==> src/rtl/keypad_pkg.sv <==
// Shared types and key-code constants for the 4x4 keypad scanner.
// Key codes are row*COLS+col on the fixed keymap:
//   row 0: 1 2 3 A   row 1: 4 5 6 B   row 2: 7 8 9 C   row 3: * 0 # D
package keypad_pkg;

    typedef enum logic [1:0] {
        SCAN     = 2'd0,
        DEBOUNCE = 2'd1,
        HELD     = 2'd2,
        RELEASE  = 2'd3
    } state_t;

    localparam logic [3:0] KEY_1    = 4'd0;
    localparam logic [3:0] KEY_2    = 4'd1;
    localparam logic [3:0] KEY_3    = 4'd2;
    localparam logic [3:0] KEY_A    = 4'd3;
    localparam logic [3:0] KEY_4    = 4'd4;
    localparam logic [3:0] KEY_5    = 4'd5;
    localparam logic [3:0] KEY_6    = 4'd6;
    localparam logic [3:0] KEY_B    = 4'd7;
    localparam logic [3:0] KEY_7    = 4'd8;
    localparam logic [3:0] KEY_8    = 4'd9;
    localparam logic [3:0] KEY_9    = 4'd10;
    localparam logic [3:0] KEY_C    = 4'd11;
    localparam logic [3:0] KEY_STAR = 4'd12;
    localparam logic [3:0] KEY_0    = 4'd13;
    localparam logic [3:0] KEY_HASH = 4'd14;
    localparam logic [3:0] KEY_D    = 4'd15;

    // Decimal value of a digit key; non-digit keys map to zero.
    function automatic logic [3:0] code_to_digit(input logic [3:0] code);
        logic [3:0] d;
        case (code)
            KEY_0:   d = 4'd0;
            KEY_1:   d = 4'd1;
            KEY_2:   d = 4'd2;
            KEY_3:   d = 4'd3;
            KEY_4:   d = 4'd4;
            KEY_5:   d = 4'd5;
            KEY_6:   d = 4'd6;
            KEY_7:   d = 4'd7;
            KEY_8:   d = 4'd8;
            KEY_9:   d = 4'd9;
            default: d = 4'd0;
        endcase
        return d;
    endfunction

    // True for the ten numeric keys.
    function automatic logic is_digit(input logic [3:0] code);
        logic r;
        case (code)
            KEY_0, KEY_1, KEY_2, KEY_3, KEY_4,
            KEY_5, KEY_6, KEY_7, KEY_8, KEY_9: r = 1'b1;
            default:                           r = 1'b0;
        endcase
        return r;
    endfunction

    // Keys that may auto-repeat while held: digits and the direction keys A/B.
    function automatic logic is_repeatable(input logic [3:0] code);
        return is_digit(code) || (code == KEY_A) || (code == KEY_B);
    endfunction

endpackage

==> src/rtl/keypad_entry.sv <==
// Speed entry / direction logic driven by accepted key codes.
// Digits accumulate into a clamped pending value, '#' commits it to speed,
// '*' clears the pending value, A/B/C steer direction and D forces a stop.
module keypad_entry
    import keypad_pkg::*;
#(
    parameter int SPEED_W   = 8,
    parameter int MAX_SPEED = 100,
    parameter int DIGITS    = 3,
    parameter int KW        = 4
) (
    input  logic               clk,
    input  logic               rst_n,
    input  logic               key_valid,
    input  logic [KW-1:0]      key_code,
    output logic [SPEED_W-1:0] speed,
    output logic               turn,
    output logic               is_done,
    output logic [SPEED_W-1:0] entry
);

    localparam int AW  = SPEED_W + 4;
    localparam int CNW = $clog2(DIGITS + 1);

    logic [3:0]         code_s;
    logic [3:0]         digit_s;
    logic [AW-1:0]      acc_s;
    logic [SPEED_W-1:0] clamp_s;
    logic [CNW-1:0]     dig_cnt_r;

    // Next pending value: entry*10 + digit at widened precision, clamped to the ceiling.
    always_comb begin
        code_s  = 4'(key_code);
        digit_s = code_to_digit(code_s);
        acc_s   = AW'(entry) * AW'(10) + AW'(digit_s);
        clamp_s = (acc_s > AW'(MAX_SPEED)) ? SPEED_W'(MAX_SPEED) : acc_s[SPEED_W-1:0];
    end

    // Apply the action of each accepted key on the clock after key_valid.
    always_ff @(posedge clk or negedge rst_n) begin
        if (!rst_n) begin
            speed     <= {SPEED_W{1'b0}};
            turn      <= 1'b0;
            is_done   <= 1'b0;
            entry     <= {SPEED_W{1'b0}};
            dig_cnt_r <= {CNW{1'b0}};
        end else begin
            is_done <= 1'b0;
            if (key_valid) begin
                if (is_digit(code_s)) begin
                    if (dig_cnt_r < CNW'(DIGITS)) begin
                        entry     <= clamp_s;
                        dig_cnt_r <= dig_cnt_r + CNW'(1);
                    end
                end else begin
                    case (code_s)
                        KEY_HASH: begin
                            if (dig_cnt_r != {CNW{1'b0}}) begin
                                speed     <= entry;
                                is_done   <= 1'b1;
                                entry     <= {SPEED_W{1'b0}};
                                dig_cnt_r <= {CNW{1'b0}};
                            end
                        end
                        KEY_STAR: begin
                            entry     <= {SPEED_W{1'b0}};
                            dig_cnt_r <= {CNW{1'b0}};
                        end
                        KEY_A: turn <= 1'b1;
                        KEY_B: turn <= 1'b0;
                        KEY_C: turn <= ~turn;
                        KEY_D: begin
                            speed     <= {SPEED_W{1'b0}};
                            is_done   <= 1'b1;
                            entry     <= {SPEED_W{1'b0}};
                            dig_cnt_r <= {CNW{1'b0}};
                        end
                        default: begin
                            dig_cnt_r <= dig_cnt_r;
                        end
                    endcase
                end
            end
        end
    end

endmodule

==> src/rtl/keypad_scanner.sv <==
// Matrix keypad scanner: drives one row at a time, debounces a single
// pressed key, emits a one-cycle key_valid and feeds the entry logic.
// Optional feature macro: KEYPAD_AUTOREPEAT_EN (held digit/A/B keys
// repeat after a long initial hold); without it each press yields one key.
module keypad_scanner
    import keypad_pkg::*;
#(
    parameter int ROWS      = 4,
    parameter int COLS      = 4,
    parameter int SCAN_DIV  = 1000,
    parameter int DEB_CYC   = 20000,
    parameter int SPEED_W   = 8,
    parameter int MAX_SPEED = 100,
    parameter int DIGITS    = 3
) (
    input  logic                          clk_Keypad,
    input  logic                          rst_n,
    output logic [ROWS-1:0]               row_drv,
    input  logic [COLS-1:0]               col_in,
    output logic                          key_valid,
    output logic [$clog2(ROWS*COLS)-1:0]  key_code,
    output logic [SPEED_W-1:0]            speed,
    output logic                          turn,
    output logic                          isDone,
    output logic [SPEED_W-1:0]            entry
);

    localparam int KW = $clog2(ROWS * COLS);
    localparam int RW = (ROWS > 1) ? $clog2(ROWS) : 1;
    localparam int CW = (COLS > 1) ? $clog2(COLS) : 1;
    localparam int DW = (SCAN_DIV > 1) ? $clog2(SCAN_DIV) : 1;
    localparam int BW = $clog2(DEB_CYC + 1);
    localparam logic [ROWS-1:0] ROW0 = ROWS'(1);

    state_t         state_r;
    logic [RW-1:0]  row_idx_r;
    logic [DW-1:0]  div_cnt_r;
    logic [BW-1:0]  deb_cnt_r;
    logic [COLS-1:0] cap_r;
    logic [RW-1:0]  row_next_s;
    logic [CW-1:0]  col_idx_s;
    logic [KW-1:0]  code_s;

`ifdef KEYPAD_AUTOREPEAT_EN
    localparam int AW = $clog2(32 * DEB_CYC + 1);
    logic [AW-1:0] rep_cnt_r;
    logic          rep_first_r;
    logic [AW-1:0] rep_lim_s;
    assign rep_lim_s = rep_first_r ? AW'(32 * DEB_CYC - 1) : AW'(8 * DEB_CYC - 1);
`endif

    // Next row (wrapping) and the code of the captured one-hot column pattern.
    always_comb begin
        row_next_s = (row_idx_r == RW'(ROWS - 1)) ? {RW{1'b0}} : row_idx_r + RW'(1);
        col_idx_s  = {CW{1'b0}};
        for (int i = 0; i < COLS; i++) begin
            col_idx_s = col_idx_s | (cap_r[i] ? CW'(i) : {CW{1'b0}});
        end
        code_s = KW'(int'(row_idx_r) * COLS + int'(col_idx_s));
    end

    // Scan / debounce / held / release state machine with registered outputs.
    always_ff @(posedge clk_Keypad or negedge rst_n) begin
        if (!rst_n) begin
            state_r   <= SCAN;
            row_idx_r <= {RW{1'b0}};
            row_drv   <= ROW0;
            div_cnt_r <= {DW{1'b0}};
            deb_cnt_r <= {BW{1'b0}};
            cap_r     <= {COLS{1'b0}};
            key_valid <= 1'b0;
            key_code  <= {KW{1'b0}};
`ifdef KEYPAD_AUTOREPEAT_EN
            rep_cnt_r   <= {AW{1'b0}};
            rep_first_r <= 1'b1;
`endif
        end else begin
            key_valid <= 1'b0;
            case (state_r)
                SCAN: begin
                    if (div_cnt_r == DW'(SCAN_DIV - 1)) begin
                        div_cnt_r <= {DW{1'b0}};
                        if ($onehot(col_in)) begin
                            cap_r     <= col_in;
                            deb_cnt_r <= {BW{1'b0}};
                            state_r   <= DEBOUNCE;
                        end else begin
                            row_idx_r <= row_next_s;
                            row_drv   <= ROW0 << row_next_s;
                        end
                    end else begin
                        div_cnt_r <= div_cnt_r + DW'(1);
                    end
                end
                DEBOUNCE: begin
                    if (col_in == cap_r) begin
                        if (deb_cnt_r == BW'(DEB_CYC - 1)) begin
                            deb_cnt_r <= {BW{1'b0}};
                            key_valid <= 1'b1;
                            key_code  <= code_s;
                            state_r   <= HELD;
`ifdef KEYPAD_AUTOREPEAT_EN
                            rep_cnt_r   <= {AW{1'b0}};
                            rep_first_r <= 1'b1;
`endif
                        end else begin
                            deb_cnt_r <= deb_cnt_r + BW'(1);
                        end
                    end else begin
                        deb_cnt_r <= {BW{1'b0}};
                        row_idx_r <= row_next_s;
                        row_drv   <= ROW0 << row_next_s;
                        state_r   <= SCAN;
                    end
                end
                HELD: begin
                    if (col_in == {COLS{1'b0}}) begin
                        deb_cnt_r <= {BW{1'b0}};
                        state_r   <= RELEASE;
                    end else begin
`ifdef KEYPAD_AUTOREPEAT_EN
                        if (is_repeatable(4'(key_code))) begin
                            if (rep_cnt_r == rep_lim_s) begin
                                rep_cnt_r   <= {AW{1'b0}};
                                rep_first_r <= 1'b0;
                                key_valid   <= 1'b1;
                            end else begin
                                rep_cnt_r <= rep_cnt_r + AW'(1);
                            end
                        end else begin
                            rep_cnt_r <= {AW{1'b0}};
                        end
`else
                        state_r <= HELD;
`endif
                    end
                end
                RELEASE: begin
                    if (col_in == {COLS{1'b0}}) begin
                        if (deb_cnt_r == BW'(DEB_CYC - 1)) begin
                            deb_cnt_r <= {BW{1'b0}};
                            div_cnt_r <= {DW{1'b0}};
                            row_idx_r <= row_next_s;
                            row_drv   <= ROW0 << row_next_s;
                            state_r   <= SCAN;
                        end else begin
                            deb_cnt_r <= deb_cnt_r + BW'(1);
                        end
                    end else begin
                        deb_cnt_r <= {BW{1'b0}};
                    end
                end
                default: begin
                    state_r <= SCAN;
                end
            endcase
        end
    end

    keypad_entry #(
        .SPEED_W   (SPEED_W),
        .MAX_SPEED (MAX_SPEED),
        .DIGITS    (DIGITS),
        .KW        (KW)
    ) u_entry (
        .clk       (clk_Keypad),
        .rst_n     (rst_n),
        .key_valid (key_valid),
        .key_code  (key_code),
        .speed     (speed),
        .turn      (turn),
        .is_done   (isDone),
        .entry     (entry)
    );

endmodule

==> config.mk <==
export PLATFORM = ihp-sg13g2
export DESIGN_NAME = keypad_scanner
export DESIGN_NICKNAME = d
export VERILOG_FILES = /design/src/rtl/keypad_pkg.sv /design/src/rtl/keypad_entry.sv /design/src/rtl/keypad_scanner.sv
export SDC_FILE = /design/constraint.sdc
export NUM_CORES = 1
export LEC_CHECK = 0
export ABC_CLOCK_PERIOD_IN_PS = 1300
export BUFFER_PORTS_ARGS = -buffer_cell sg13g2_buf_2
export CAP_MARGIN = 20
export CORE_MARGIN = 25
export CORE_UTILIZATION = 50
export DETAILED_ROUTE_END_ITERATION = 16
export PLACE_DENSITY = 0.72
export SYNTH_ARGS = -nofsm -noshare
export SYNTH_HDL_FRONTEND = slang
export SYNTH_SLANG_ARGS = --single-unit
==> constraint.sdc <==
create_clock -name clk_Keypad -period 1.3 [get_ports clk_Keypad]
set_input_delay 0 -clock clk_Keypad [delete_from_list [all_inputs] [get_ports clk_Keypad]]
set_output_delay 0 -clock clk_Keypad [all_outputs]
set_load 0.03 [all_outputs]
Word-level counts from Yosys, hierarchy flattened
Memory sizes are Yosys's and may differ from the RTL's.
Index checks and enable logic that the tools add are counted.
{"block": "op_classes", "reduce_logical": 18, "add_sub_neg": 9, "multipliers": 1, "bitwise": 4, "div": 0, "n_mux": 55, "shifts": 1, "magnitude_cmp": 2, "n_eq_ne": 25}
{"operator": "$mux 15", "n": 6}
{"operator": "$pmux 15 s4", "n": 1}
{"operator": "$mux 8", "n": 5}
{"operator": "$mux 2", "n": 17}
{"operator": "$pmux 8 s2", "n": 2}
{"operator": "$mux 10", "n": 3}
{"operator": "$mux 4", "n": 5}
{"operator": "$pmux 10 s2", "n": 1}
{"operator": "$eq 4x4->1 const B", "n": 4}
{"operator": "$ne 2x2->1 const B", "n": 8}
{"operator": "$add 15x1->15 const B", "n": 1}
{"operator": "$eq 15x15->1 const B", "n": 1}
{"operator": "$reduce_and 3->1", "n": 5}
{"operator": "$add 12x4->12", "n": 1}
{"operator": "$gt 12x7->1 const B", "n": 1}
{"operator": "$pmux 4 s3", "n": 1}
{"operator": "$mul 8x3->11 const B", "n": 1}
{"operator": "$add 10x1->10 const B", "n": 1}
{"operator": "$eq 10x10->1 const B", "n": 1}
{"operator": "$mux 1", "n": 9}
{"operator": "$reduce_bool 3->1", "n": 3}
{"operator": "$pmux 2 s4", "n": 1}
{"operator": "$reduce_and 4->1", "n": 2}
{"operator": "$eq 2x2->1 const B", "n": 3}
{"operator": "other kinds (27)", "n": 32}
{"block": "word_totals", "wordCells": 130, "mem_bits_ro": 80, "ramBits": 0, "regBits": 62, "latch_bits": 0, "mem_count": 2, "in_bits": 6, "output_inout_bits": 27}
{"name": "(name not given)", "words": 16, "width": 4, "rd": 1, "rd_clocked_by_memory_dff": 0, "wr": 0, "line": "keypad_pkg.sv:33", "text": "case (code)"}
{"name": "(name not given)", "words": 16, "width": 1, "rd": 1, "rd_clocked_by_memory_dff": 0, "wr": 0, "line": "keypad_pkg.sv:52", "text": "case (code)"}

Logic depth before layout (Yosys ltp)
Gate-level depths: netlist of run 1.
{"block": "depth", "depth_word": 6, "ltp_mapped": 10, "mapped_depth_nobuf": 7}

Hierarchy
A second synthesis of run 1 with hierarchy kept.
{"block": "hier_totals", "hier_cells": 458, "area_unflattened_um2": 6928.9}
{"module": "keypad_scanner", "cells_each": 261, "area_per_inst_um2": 4243.8, "instances": 1}
{"module": "keypad_entry", "cells_each": 197, "area_per_inst_um2": 2685.2, "instances": 1}

Least setup slack after synthesis of run 1
Ideal clock, no wire load.
{"block": "synth_timing", "path_type": "register to register", "from": "register u_entry.entry[0]", "to": "register u_entry.entry[1]", "slack_ps": -86, "path_stages_with_launch": 10, "setup_ps": 127, "path_buffers": 3, "t_required_ps": 1173, "t_arrival_ps": 1259, "period_less_slack_ps": 1386, "cell_sequence": "dfrbpq_1 -> buf_4 -> buf_4 -> nand3b_1 -> nand4_1 -> a221oi_1 -> nand4_1 -> and3_1 -> buf_1 -> o21ai_1"}
{"block": "synth_between", "elab_chain_cells": 6}
{"element": "start: declaration", "line": "keypad_entry.sv:19", "text": "output logic [SPEED_W-1:0] entry"}
{"element": "start signal: assignment", "line": "keypad_entry.sv:45", "text": "entry <= {SPEED_W{1'b0}};"}
{"element": "start signal: assignment", "line": "keypad_entry.sv:52", "text": "entry <= clamp_s;"}
{"element": "start signal: assignment", "line": "keypad_entry.sv:61", "text": "entry <= {SPEED_W{1'b0}};"}
{"element": "$mul 8x3->11 *", "line": "keypad_entry.sv:35", "text": "acc_s = AW'(entry) * AW'(10) + AW'(digit_s);"}
{"element": "$add 12x4->12 *", "line": "keypad_entry.sv:35"}
{"element": "$gt 12x7->1", "line": "keypad_entry.sv:36", "text": "clamp_s = (acc_s > AW'(MAX_SPEED)) ? SPEED_W'(MAX_SPEED) : acc_s[SPEED_W-1:0];"}
{"element": "$mux 8 *", "line": "keypad_entry.sv:36"}
{"element": "$mux 8 *", "line": "keypad_entry.sv:51", "text": "if (dig_cnt_r < CNW'(DIGITS)) begin"}
{"element": "$mux 8 *", "line": "keypad_entry.sv:50", "text": "if (is_digit(code_s)) begin"}
Every way passes the cells marked *; elsewhere a longest branch is shown, timed or not. The select of a mux whose other input is x is not followed.
A chain may end at the register's enable or synchronous reset.

Final worst setup path of run 1
{"block": "layout_timing", "from": "register deb_cnt_r[0]", "to": "register div_cnt_r[7]"}
{"block": "layout_between", "elab_chain_cells": 3}
{"element": "start: declaration", "line": "keypad_scanner.sv:38", "text": "logic [BW-1:0] deb_cnt_r;"}
{"element": "start signal: assignment", "line": "keypad_scanner.sv:69", "text": "deb_cnt_r <= {BW{1'b0}};"}
{"element": "start signal: assignment", "line": "keypad_scanner.sv:85", "text": "deb_cnt_r <= {BW{1'b0}};"}
{"element": "start signal: assignment", "line": "keypad_scanner.sv:98", "text": "deb_cnt_r <= {BW{1'b0}};"}
{"element": "$eq 15x15->1", "line": "keypad_scanner.sv:140", "text": "if (deb_cnt_r == BW'(DEB_CYC - 1)) begin"}
{"element": "$ne 2x2->1 (no source line)"}
{"element": "$reduce_and 3->1 (no source line)"}
{"element": "end signal: assignment", "line": "keypad_scanner.sv:82", "text": "div_cnt_r <= {DW{1'b0}};"}
{"element": "end signal: assignment", "line": "keypad_scanner.sv:92", "text": "div_cnt_r <= div_cnt_r + DW'(1);"}
{"element": "end signal: assignment", "line": "keypad_scanner.sv:142", "text": "div_cnt_r <= {DW{1'b0}};"}
{"element": "end: declaration", "line": "keypad_scanner.sv:37", "text": "logic [DW-1:0] div_cnt_r;"}
Every way passes these cells.

==> flow_summary.yaml, run 1 <==
route:
  drt-total-wl_mm: 14.2
  drtAntennaViolNets: 0
  drt_iter0_markers: 262
  drt-metal2-wl_mm: 8.05
  dr.pass1.iters: 5
  vias: 3841
  wl_per_cell_um: 22.4
  metal3_length_mm: 5.51
  route.metal4.wl_um: 604
  vias_per_cell: 6.08
  drc: 0
cts:
  insertion_delay_ns: 0.33
  cts_buffers: 17
  clk_pin_slew_worst_paths_ns: 0.03
  clockBufferDepth: 2
  cts_sinks: 60
  htree_levels: 4
  cts_tree: "done"
  clock-root-buffer: "buf_4"
cells_and_area:
  final_layout_size_suffix_gt1_frac: 0.188
  final_area_um2: 8750
  area_delta_synth_final_pct: 22.2
  fin_nets: 627
  fillerInstances: 734
  antennaDiodeCount: 0
synthesis:
  ys.flop_type: "dfrbpq_1"
  synthCells: 482
  synth_seq_cells: 60
  yosys_warnings: 1
  syn_area_um2: 7160
  postSynthAreaPerCell_um2: 14.9
  yosysSeqAreaShare: 0.410
  synth.distinct_cells: 37
sta:
  rsz0062_at_grt: "yes"
  max_freq_mhz: 770
  hold_ws_ns: 0.149
  setup_violations: 0
  drv_fanout: 1
  tns_ns: 0
  post-route-min-period_ns: 1.30
  relSlewSlack: 0.915
  fin_ws_ns: 0.000509
  final_max_slew_viol_count: 0
  finalHoldViolations: 0
  worst_pin_slew_ns: 0.214
  skew_ns: 0.00612
  period_share: 1.00
floorplanning:
  io_pins: 33
  tapCellCount: 0
  die_area_um2: 28800
  fp.coreArea_um2: 13900
  rows: 31
  dieHeight_um: 170
  die_w_um: 170
  initial_utilization: 0.514
pwr:
  ir_drop_mv: 7.00
  power.density_nw_per_um2: 474
  cellLeakagePower_nw: 379
  finalPower_mw: 4.15
status:
  status: "finished, violations left"
  violations: "fanout limit"
global_routing:
  grt_pass1_vias: 3635
  grt_antenna_before_repair: 0
  grt_overflow_total: 0
  grt_pass1_wl_mm: 22.6
  grt_usage: 0.0664
  grt_max_degree: 17
worst_setup_path:
  critPathRequiredTime_ns: 1.50
  r2r-start: "deb_cnt_r[0]$_DFFE_PN0P_"
  rrSetupSlack_ns: 0.0005
  end_kind: "flop"
  crit_arrival_ns: 1.50
  r2r-end: "div_cnt_r[7]$_DFFE_PN0P_"
  cp_max_fo: 4
  worst-setup-path-type: "flop to flop"
  worst_setup_path_start_kind: "flop"
  reg2reg_depth: 8
job:
  maxCapViolations: 0
placed_design:
  numPortBuffers: 30
  placed_cell_area_um2: 7790
  place_congestion: 0.494
  hpwl_mm: 10.7
  pre_cts_slack_ns: -0.0309
min_path:
  hold-path-endpoint: "state_r[1]$_DFFE_PN0P_"
  whs_path_depth: 5
  hold_class: "input port to flop"
  hold_start: "col_in[1]"
[registers in the layout, summed over array words and instances, names as in the netlist]
| register | flops |
|---|---|
| cap_r | 4 |
| deb_cnt_r | 15 |
| div_cnt_r | 10 |
| key_code | 4 |
| key_valid | 1 |
| row_drv | 4 |
| row_idx_r | 2 |
| state_r | 2 |
| u_entry.dig_cnt_r | 2 |
| u_entry.entry | 7 |
| u_entry.is_done | 1 |
| u_entry.speed | 7 |
| u_entry.turn | 1 |
[kinds of logic (layout without fill, tap and decap cells)]
family                    Yosys count  count (layout)  share of synthesized area
and+or+nand+nor                   211             211                      0.264
AOI/OAI and AO/OA                 105             105                      0.144
buffers and inverters              63             212                     0.0899
DFF                                60              60                      0.410
xor gates and xnor gates           30              30                     0.0608
muxes                              12              12                     0.0306
other                               1               2                    0.00101
[layout by cell type, fill, tap and decap left out, types with 7 or more instances in the layout]
master      n
xnor2_1    12
xor2_1     18
nor2_1     38
nand3_1    27
buf_2      48
nor2b_1    10
a22oi_1     9
inv_1      20
nor3_1     14
o21ai_1    62
nand2b_1   10
and2_1     10
buf_4       7
a21oi_1    18
dfrbpq_2   11
buf_1     103
mux2_1     11
buf_8      26
dfrbpq_1   49
nand2_1    49
nand4_1    13
a21o_1      8
[Yosys cell counts, types with 2 or more instances]
library cell | instances | area share
nor2_2 | 2 | 0.0030
nor2_1 | 41 | 0.042
and2_1 | 11 | 0.014
buf_2 | 11 | 0.014
nor2b_1 | 11 | 0.014
buf_4 | 7 | 0.014
buf_1 | 18 | 0.018
nand3b_1 | 3 | 0.0053
a221oi_1 | 4 | 0.0081
nor4_2 | 2 | 0.0061
nand2_1 | 51 | 0.052
inv_1 | 17 | 0.013
or3_1 | 2 | 0.0035
a21o_1 | 9 | 0.016
mux2_1 | 11 | 0.028
xor2_1 | 18 | 0.036
nor3_1 | 16 | 0.020
xnor2_1 | 12 | 0.024
nand2_2 | 2 | 0.0030
a22oi_1 | 9 | 0.014
nand3_1 | 27 | 0.034
a21oi_1 | 20 | 0.025
and3_1 | 6 | 0.011
nand4_1 | 13 | 0.020
dfrbpq_1 | 60 | 0.41
nand2b_1 | 11 | 0.014
buf_8 | 9 | 0.030
o21ai_1 | 62 | 0.079
or2_1 | 4 | 0.0051
and4_1 | 6 | 0.012
[where the power goes]
part	internal (mW)	switching (mW)
Sequential	2.48	0.00770
Combinational	0.0373	0.0557
Clock	1.01	0.556
Total	3.53	0.619
[timing repair]
item,in CTS,in global routing
endpoints found under the setup margin,12,39
pin swaps,0,25
endpoints found under the hold margin,6,0
cloned,0,0
resized for setup,7,30
hold buffers,5,0
setup buffers,0,29
[layout make-up]
| type | instances | area, µm² | share of cell area |
|---|---|---|---|
| Inverter | 18 | 102 | 0.0116 |
| Clock buffer | 26 | 457 | 0.0522 |
| Timing Repair Buffer | 164 | 1570 | 0.179 |
| Sequential cell | 60 | 2960 | 0.338 |
| Multi-Input combinational cell | 358 | 3630 | 0.415 |
| Tie cell | 2 | 14.5 | 0.00166 |
| Clock inverter | 4 | 21.8 | 0.00249 |
[worst max path at each step]
stage / slack, ns / cells after the start / start / end
floorplan: -0.02 / 9 / deb_cnt_r[3]$_DFFE_PN0P_ / row_drv[1]$_DFFE_PN0P_
global placement: 0.005 / 9 / u_entry.entry[0]$_DFFE_PN0P_ / u_entry.entry[0]$_DFFE_PN0P_
detailed placement: -0.03 / 9 / u_entry.entry[0]$_DFFE_PN0P_ / u_entry.entry[1]$_DFFE_PN0P_
CTS: 0.0001 / 7 / div_cnt_r[2]$_DFFE_PN0P_ / row_drv[0]$_DFFE_PN1P_
global route: -0.09 / 9 / key_code[2]$_DFFE_PN0P_ / u_entry.dig_cnt_r[1]$_DFFE_PN0P_
finish: 0.0005 / 8 / deb_cnt_r[0]$_DFFE_PN0P_ / div_cnt_r[7]$_DFFE_PN0P_
[worst max-delay path: stages, from the launching register on]
cell      delay [ns]
dfrbpq_1        0.18
and4_1          0.20
buf_8           0.10
and4_1          0.17
a21o_2          0.12
nor2b_2         0.12
nand3_1         0.10
xor2_1          0.12
nor2_1          0.07
[metal layers]
layer / vias to the layer above / track usage / share of wire
Metal3: 105 / 0.0931 / 0.39
Metal4: 2 / 0 / 0.043
Metal2: 1742 / 0.183 / 0.57
Metal5: - / 0 / 0.00092
Metal1: 1992 / - / -
[stage by stage]
| stage | instances | util |
|---|---|---|
| 2_1_floorplan | 483 | - |
| 3_3_place_gp | 568 | 0.558 |
| 3_5_place_dp | 568 | 0.558 |
| 4_1_cts | 603 | 0.600 |
| 5_1_grt | 632 | 0.627 |
| 6_report | 632 | 0.627 |
Note: power is estimated with default switching activity, not from simulation.
==> run 2: changes to the inputs <==
- ABC_CLOCK_PERIOD_IN_PS: 1300 -> 1000
- clock period: 1.3 -> 1 ns (I/O delays scaled with it)
==> flow_summary.yaml, run 2 (synthesized netlist as in run 1, its figures left out) <==
placed_design:
  hpwl_mm: 11.4
  placed_cell_area_um2: 8560
  numPortBuffers: 30
  place_congestion: 0.488
  placedCellCount: 671
cells_and_area:
  final_area_um2: 9870
  final_common_cell: "buf_1"
  final_cell_mix: "buf_1, o21ai_1, buf_2"
  largest_reg_flops: 15
  top_register: "deb_cnt_r"
  post-route-util: 0.708
  instances_no_fill: 749
  area_delta_synth_final_pct: 37.8
  fin_nets: 742
  final_layout_size_suffix_gt1_frac: 0.228
  reg_top3: "deb_cnt_r x15, div_cnt_r x10"
  antennaDiodeCount: 0
global_routing:
  grt_usage: 0.0739
  grt_antenna_before_repair: 0
  grt_pass1_vias: 4073
  grt_overflow_total: 0
  grt_max_degree: 17
  grt_pass1_wl_mm: 25.0
cts:
  clk_pin_slew_worst_paths_ns: 0.03
  cts_buffers: 17
  clockBufferDepth: 2
  insertion_delay_ns: 0.33
  htree_levels: 4
  clock-root-buffer: "buf_4"
  cts_sinks: 60
  cts_tree: "done"
job:
  maxCapViolations: 0
sta:
  max_freq_mhz: 746
  worst_pin_slew_ns: 0.235
  setup_violations: 59
  relSlewSlack: 0.906
  fin_ws_ns: -0.340
  rsz0062_at_grt: "yes"
  final_max_slew_viol_count: 0
  post-route-min-period_ns: 1.34
  finalHoldViolations: 0
  hold_ws_ns: 0.232
  drv_fanout: 1
  skew_ns: 0.0127
  period_share: 1.34
pwr:
  ir_drop_mv: 11.6
  comb_power_share: 0.028
  seqPwrFrac: 0.590
  cellLeakagePower_nw: 327
  sw_frac_of_total: 0.155
  clockPowerShare: 0.382
  p_switching_mw: 0.849
  power.density_nw_per_um2: 555
  internal-power_mw: 4.63
route:
  drt_iter0_markers: 335
  drc: 0
  vias: 4415
  drt-total-wl_mm: 16.4
  vias_per_cell: 5.89
  wl_per_cell_um: 21.9
  dr.pass1.iters: 4
  drtAntennaViolNets: 0
worst_setup_path:
  crit_arrival_ns: 1.55
  critPathRequiredTime_ns: 1.21
  end_kind: "flop"
  cp_max_fo: 4
  worst_setup_path_start_kind: "flop"
  worst-setup-path-type: "flop to flop"
floorplanning:
  die_w_um: 170
  tapCellCount: 0
  die_area_um2: 28800
  initial_utilization: 0.514
  io_pins: 33
  dieHeight_um: 170
  rows: 31
  fp.coreArea_um2: 13900
status:
  status: "finished, violations left"
  violations: "fanout limit, setup timing"
min_path:
  hold_class: "input port to flop"
[run 2: what timing repair did]
action	in CTS	in global routing
setup endpoints to repair	59	59
hold buffers	5	0
setup buffers	20	27
gates resized for setup	53	32
endpoints found under the hold margin	6	0
pin swaps	45	47
[run 2: final cells by class]
type,count,area [µm²]
fillers,654,4080
multi-input cells,358,3750
flip-flops and latches,60,2970
repair buffers,279,2540
clock buffers,28,472
inverters,18,112
clock inverters,4,21.8
tie cells,2,14.5
[run 2: critical path, cell delays in order, from the launching register on]
cell and delay [ns]:
dfrbpq_2 0.19, and4_2 0.21, buf_1 0.08, and4_1 0.17
a21o_2 0.13, nor2b_2 0.13, nand4_1 0.13, xor2_1 0.14
nor2_2 0.05
[run 2: path summary, 6_finish.rpt]
check | start | to | slack [ns] | cells after the start
worst max-delay path | deb_cnt_r[2]$_DFFE_PN0P_ | div_cnt_r[8]$_DFFE_PN0P_ | -0.34 | 8
worst min-delay path | col_in[2] | deb_cnt_r[10]$_DFFE_PN0P_ | 0.23 | 7
worst max register to register | deb_cnt_r[2]$_DFFE_PN0P_ | div_cnt_r[8]$_DFFE_PN0P_ | -0.34 | 8
worst min register to register | u_entry.speed[1]$_DFFE_PN0P_ | u_entry.speed[1]$_DFFE_PN0P_ | 0.29 | 2
max in group asynchronous | rst_n | u_entry.speed[1]$_DFFE_PN0P_ | 0.39 | 4
min in group asynchronous | rst_n | div_cnt_r[0]$_DFFE_PN0P_ | 0.24 | 2
[run 2: stage by stage]
step / setup TNS (ns) / power (mW) / setup WS [ns]
floorplan: -5.82 / 3.32 / -0.323
global placement: -8.45 / 3.39 / -0.279
detailed placement: -10.41 / 3.39 / -0.298
CTS: -9.32 / 5.49 / -0.256
global route: -15.50 / 5.63 / -0.399
finish: -11.89 / 5.48 / -0.340
[run 2: layer usage]
metal / global-route usage / routed length, µm / up-vias
Metal1: - / - / 2225
Metal2: 0.206 / 9250 / 1966
Metal3: 0.0987 / 5970 / 224
Metal4: 0.00329 / 1150 / 0
Metal5: 0 / 0 / -
[run 2: power groups by stage]
| stage | clock [mW] | combinational, mW | sequential [mW] |
|---|---|---|---|
| finish | 2.09 | 0.154 | 3.23 |
| global route | 2.23 | 0.168 | 3.23 |
| CTS | 2.12 | 0.146 | 3.23 |
| detailed placement | 0 | 0.134 | 3.26 |
| global placement | 0 | 0.128 | 3.26 |
| floorplan | 0 | 0.0616 | 3.26 |
==> run 3: changes to the inputs <==
- ABC_AREA: not set -> 1
- PLACE_DENSITY: 0.72 -> 0.74
==> flow_summary.yaml, run 3 <==
worst_setup_path:
  cp_max_fo: 6
  worst_setup_path_start_kind: "flop"
  reg2reg_depth: 12
  slowest_delay_ns: 0.20
  end_kind: "flop"
  path_cells: "nand3_1 > nor2_2 > nand2_2 > buf_1 > inv_2 > and2_2 > nand2_2 > o21ai_1 > buf_2 > buf_2 > nand3_1 > o21ai_1"
  crit_arrival_ns: 1.78
  critPathRequiredTime_ns: 1.20
  cp-endpoint: "div_cnt_r[9]$_DFFE_PN0P_"
  crit_path_top_delay_cell: "o21ai_1"
  worst-setup-path-type: "flop to flop"
  r2r-end: "div_cnt_r[9]$_DFFE_PN0P_"
  crit_start: "deb_cnt_r[0]$_DFFE_PN0P_"
  r2r-start: "deb_cnt_r[0]$_DFFE_PN0P_"
  rrSetupSlack_ns: -0.58
sta:
  max_freq_mhz: 634
  worst_pin_slew_ns: 0.232
  period_share: 1.58
  final_max_slew_viol_count: 0
  skew_ns: 0.00783
  setup_violations: 54
  drv_fanout: 1
  post-route-min-period_ns: 1.58
  relSlewSlack: 0.908
  fin_ws_ns: -0.578
  finalHoldViolations: 0
  rsz0062_at_grt: "yes"
cells_and_area:
  final_cell_mix: "buf_1, buf_2, inv_1"
  post-route-util: 0.798
  area_delta_synth_final_pct: 52.3
  final_common_cell: "buf_1"
  final_area_um2: 9250
  antennaDiodeCount: 0
  largest_reg_flops: 15
  top_register: "deb_cnt_r"
  final_layout_size_suffix_gt1_frac: 0.307
  reg_top3: "deb_cnt_r x15, div_cnt_r x10"
  fin_nets: 697
floorplanning:
  tapCellCount: 0
  dieHeight_um: 160
  io_pins: 33
  initial_utilization: 0.524
  die_area_um2: 25700
  die_w_um: 160
  rows: 28
  fp.coreArea_um2: 11600
status:
  status: "finished, violations left"
  violations: "fanout limit, setup timing"
cts:
  clockBufferDepth: 2
  insertion_delay_ns: 0.34
  htree_levels: 4
  cts_sinks: 60
  cts_buffers: 17
  clk_pin_slew_worst_paths_ns: 0.03
  clock-root-buffer: "buf_4"
  cts_tree: "done"
placed_design:
  hpwl_mm: 9.64
  numPortBuffers: 30
  place_congestion: 0.545
  placed_cell_area_um2: 7690
synthesis:
  synth_seq_cells: 60
  yosysTopAreaCellShare: 0.484
  syn_area_um2: 6070
  yosys.area.top_type: "dfrbpq_1"
  yosysSeqAreaShare: 0.484
  synth_compound_area_frac: 0.102
  synth.distinct_cells: 29
  ys.flop_type: "dfrbpq_1"
  synthCells: 429
  yosys.area_share.simple: 0.276
  postSynthAreaPerCell_um2: 14.2
  synth_xor_xnor_area_share: 0.0502
  synth_comb_area_leader: "simple AND/OR/NAND/NOR gates"
  yosys-top-cells-area: "dfrbpq_1, nand2_1, inv_1"
  synth.most_common_cell: "nand2_1"
  yosys_warnings: 1
  synthTopCellsByCount: "nand2_1, inv_1, dfrbpq_1"
  synth.mux.area_fraction: 0.0120
route:
  drt_iter0_markers: 303
  dr.pass1.iters: 4
  drt-total-wl_mm: 16.6
  vias_per_cell: 5.86
  drtAntennaViolNets: 0
  wl_per_cell_um: 23.6
  drc: 0
  vias: 4128
global_routing:
  grt_overflow_total: 0
  grt_pass1_vias: 3727
  grt_antenna_before_repair: 0
  grt_usage: 0.0792
  grt_pass1_wl_mm: 23.5
  grt_max_degree: 17
pwr:
  cellLeakagePower_nw: 234
  power.density_nw_per_um2: 842
  ir_drop_mv: 20.6
min_path:
  hold_class: "input port to flop"
job:
  maxCapViolations: 0
[run 3: cell count changes in the layout (fill, tap and decap cells not counted), moves of 10 or more]
cell     delta
nor2_2     +10
nand2_2    +17
buf_1      -18
nand2_1    +11
inv_1      +32
o21ai_1    -27
nor2_1     -12
inv_2      +18
[run 3: worst max-delay path, delay by kind of cell, from the launching register on]
kind | cells | cell delay (ns)
simple gates | 6 | 0.58
buf+inv | 4 | 0.39
compound gates | 2 | 0.26
flops | 1 | 0.19
[run 3: how the worst min path moves through the flow]
stage / from / cells after the start / end
floorplan: rst_n / 0 / cap_r[0]$_DFFE_PN0P_
global placement: rst_n / 1 / row_drv[3]$_DFFE_PN0P_
finish: col_in[1] / 6 / cap_r[1]$_DFFE_PN0P_
global route: col_in[1] / 6 / cap_r[1]$_DFFE_PN0P_
CTS: col_in[1] / 6 / cap_r[1]$_DFFE_PN0P_
detailed placement: rst_n / 1 / row_drv[2]$_DFFE_PN0P_
[run 3: logic make-up (layout without fill, tap and decap cells)]
kind of cell    count (synthesis)  in the layout
buf+inv                        78            352
flops                          60             60
xor+xnor                       21             21
compound gates                 66             66
mux                             4              4
other cells                     1              2
simple gates                  199            199
[run 3: timing repair]
action | CTS | global route
setup buffers | 49 | 24
endpoints found under the setup margin | 59 | 59
gates cloned | 0 | 0
hold buffers | 4 | 0
endpoints found under the hold margin | 7 | 0
gates resized for setup | 66 | 52
pin swaps | 31 | 35
[run 3: layout make-up]
cell class,instances,area (µm²)
Fill cell,414,2340
Sequential cell,60,2970
Inverter,71,450
Clock buffer,28,472
Tie cell,2,14.5
Timing Repair Buffer,249,2320
Clock inverter,4,21.8
Multi-Input combinational cell,290,3000
[run 3: routing by layer]
metal / up-vias / track usage / share of wire / wire length [µm]
Metal1: 1979 / - / - / -
Metal5: - / 0 / 0.0016 / 26
Metal4: 3 / 0.00227 / 0.11 / 1910
Metal2: 1872 / 0.234 / 0.55 / 9190
Metal3: 274 / 0.0975 / 0.33 / 5520
[run 3: per-stage QoR]
stage                     setup TNS, ns  power (mW)  hold slack, ns  setup slack, ns  instances
after detailed placement         -13.07        5.08           0.254           -0.408        615
after global routing             -22.95        8.09          0.0937           -0.665        704
after global placement           -10.66        5.01           0.249           -0.355        615
after CTS                        -11.65        7.52          0.0633           -0.361        688
final                            -18.56        7.79          0.0868           -0.578        704
after floorplan                   -7.19        4.48          0.0970           -0.317        430
[run 3: power breakdown]
part	switching, mW	internal (mW)
combinational	0.967	0.887
clock	0.754	1.34
sequential	0.135	3.70
total	1.86	5.93
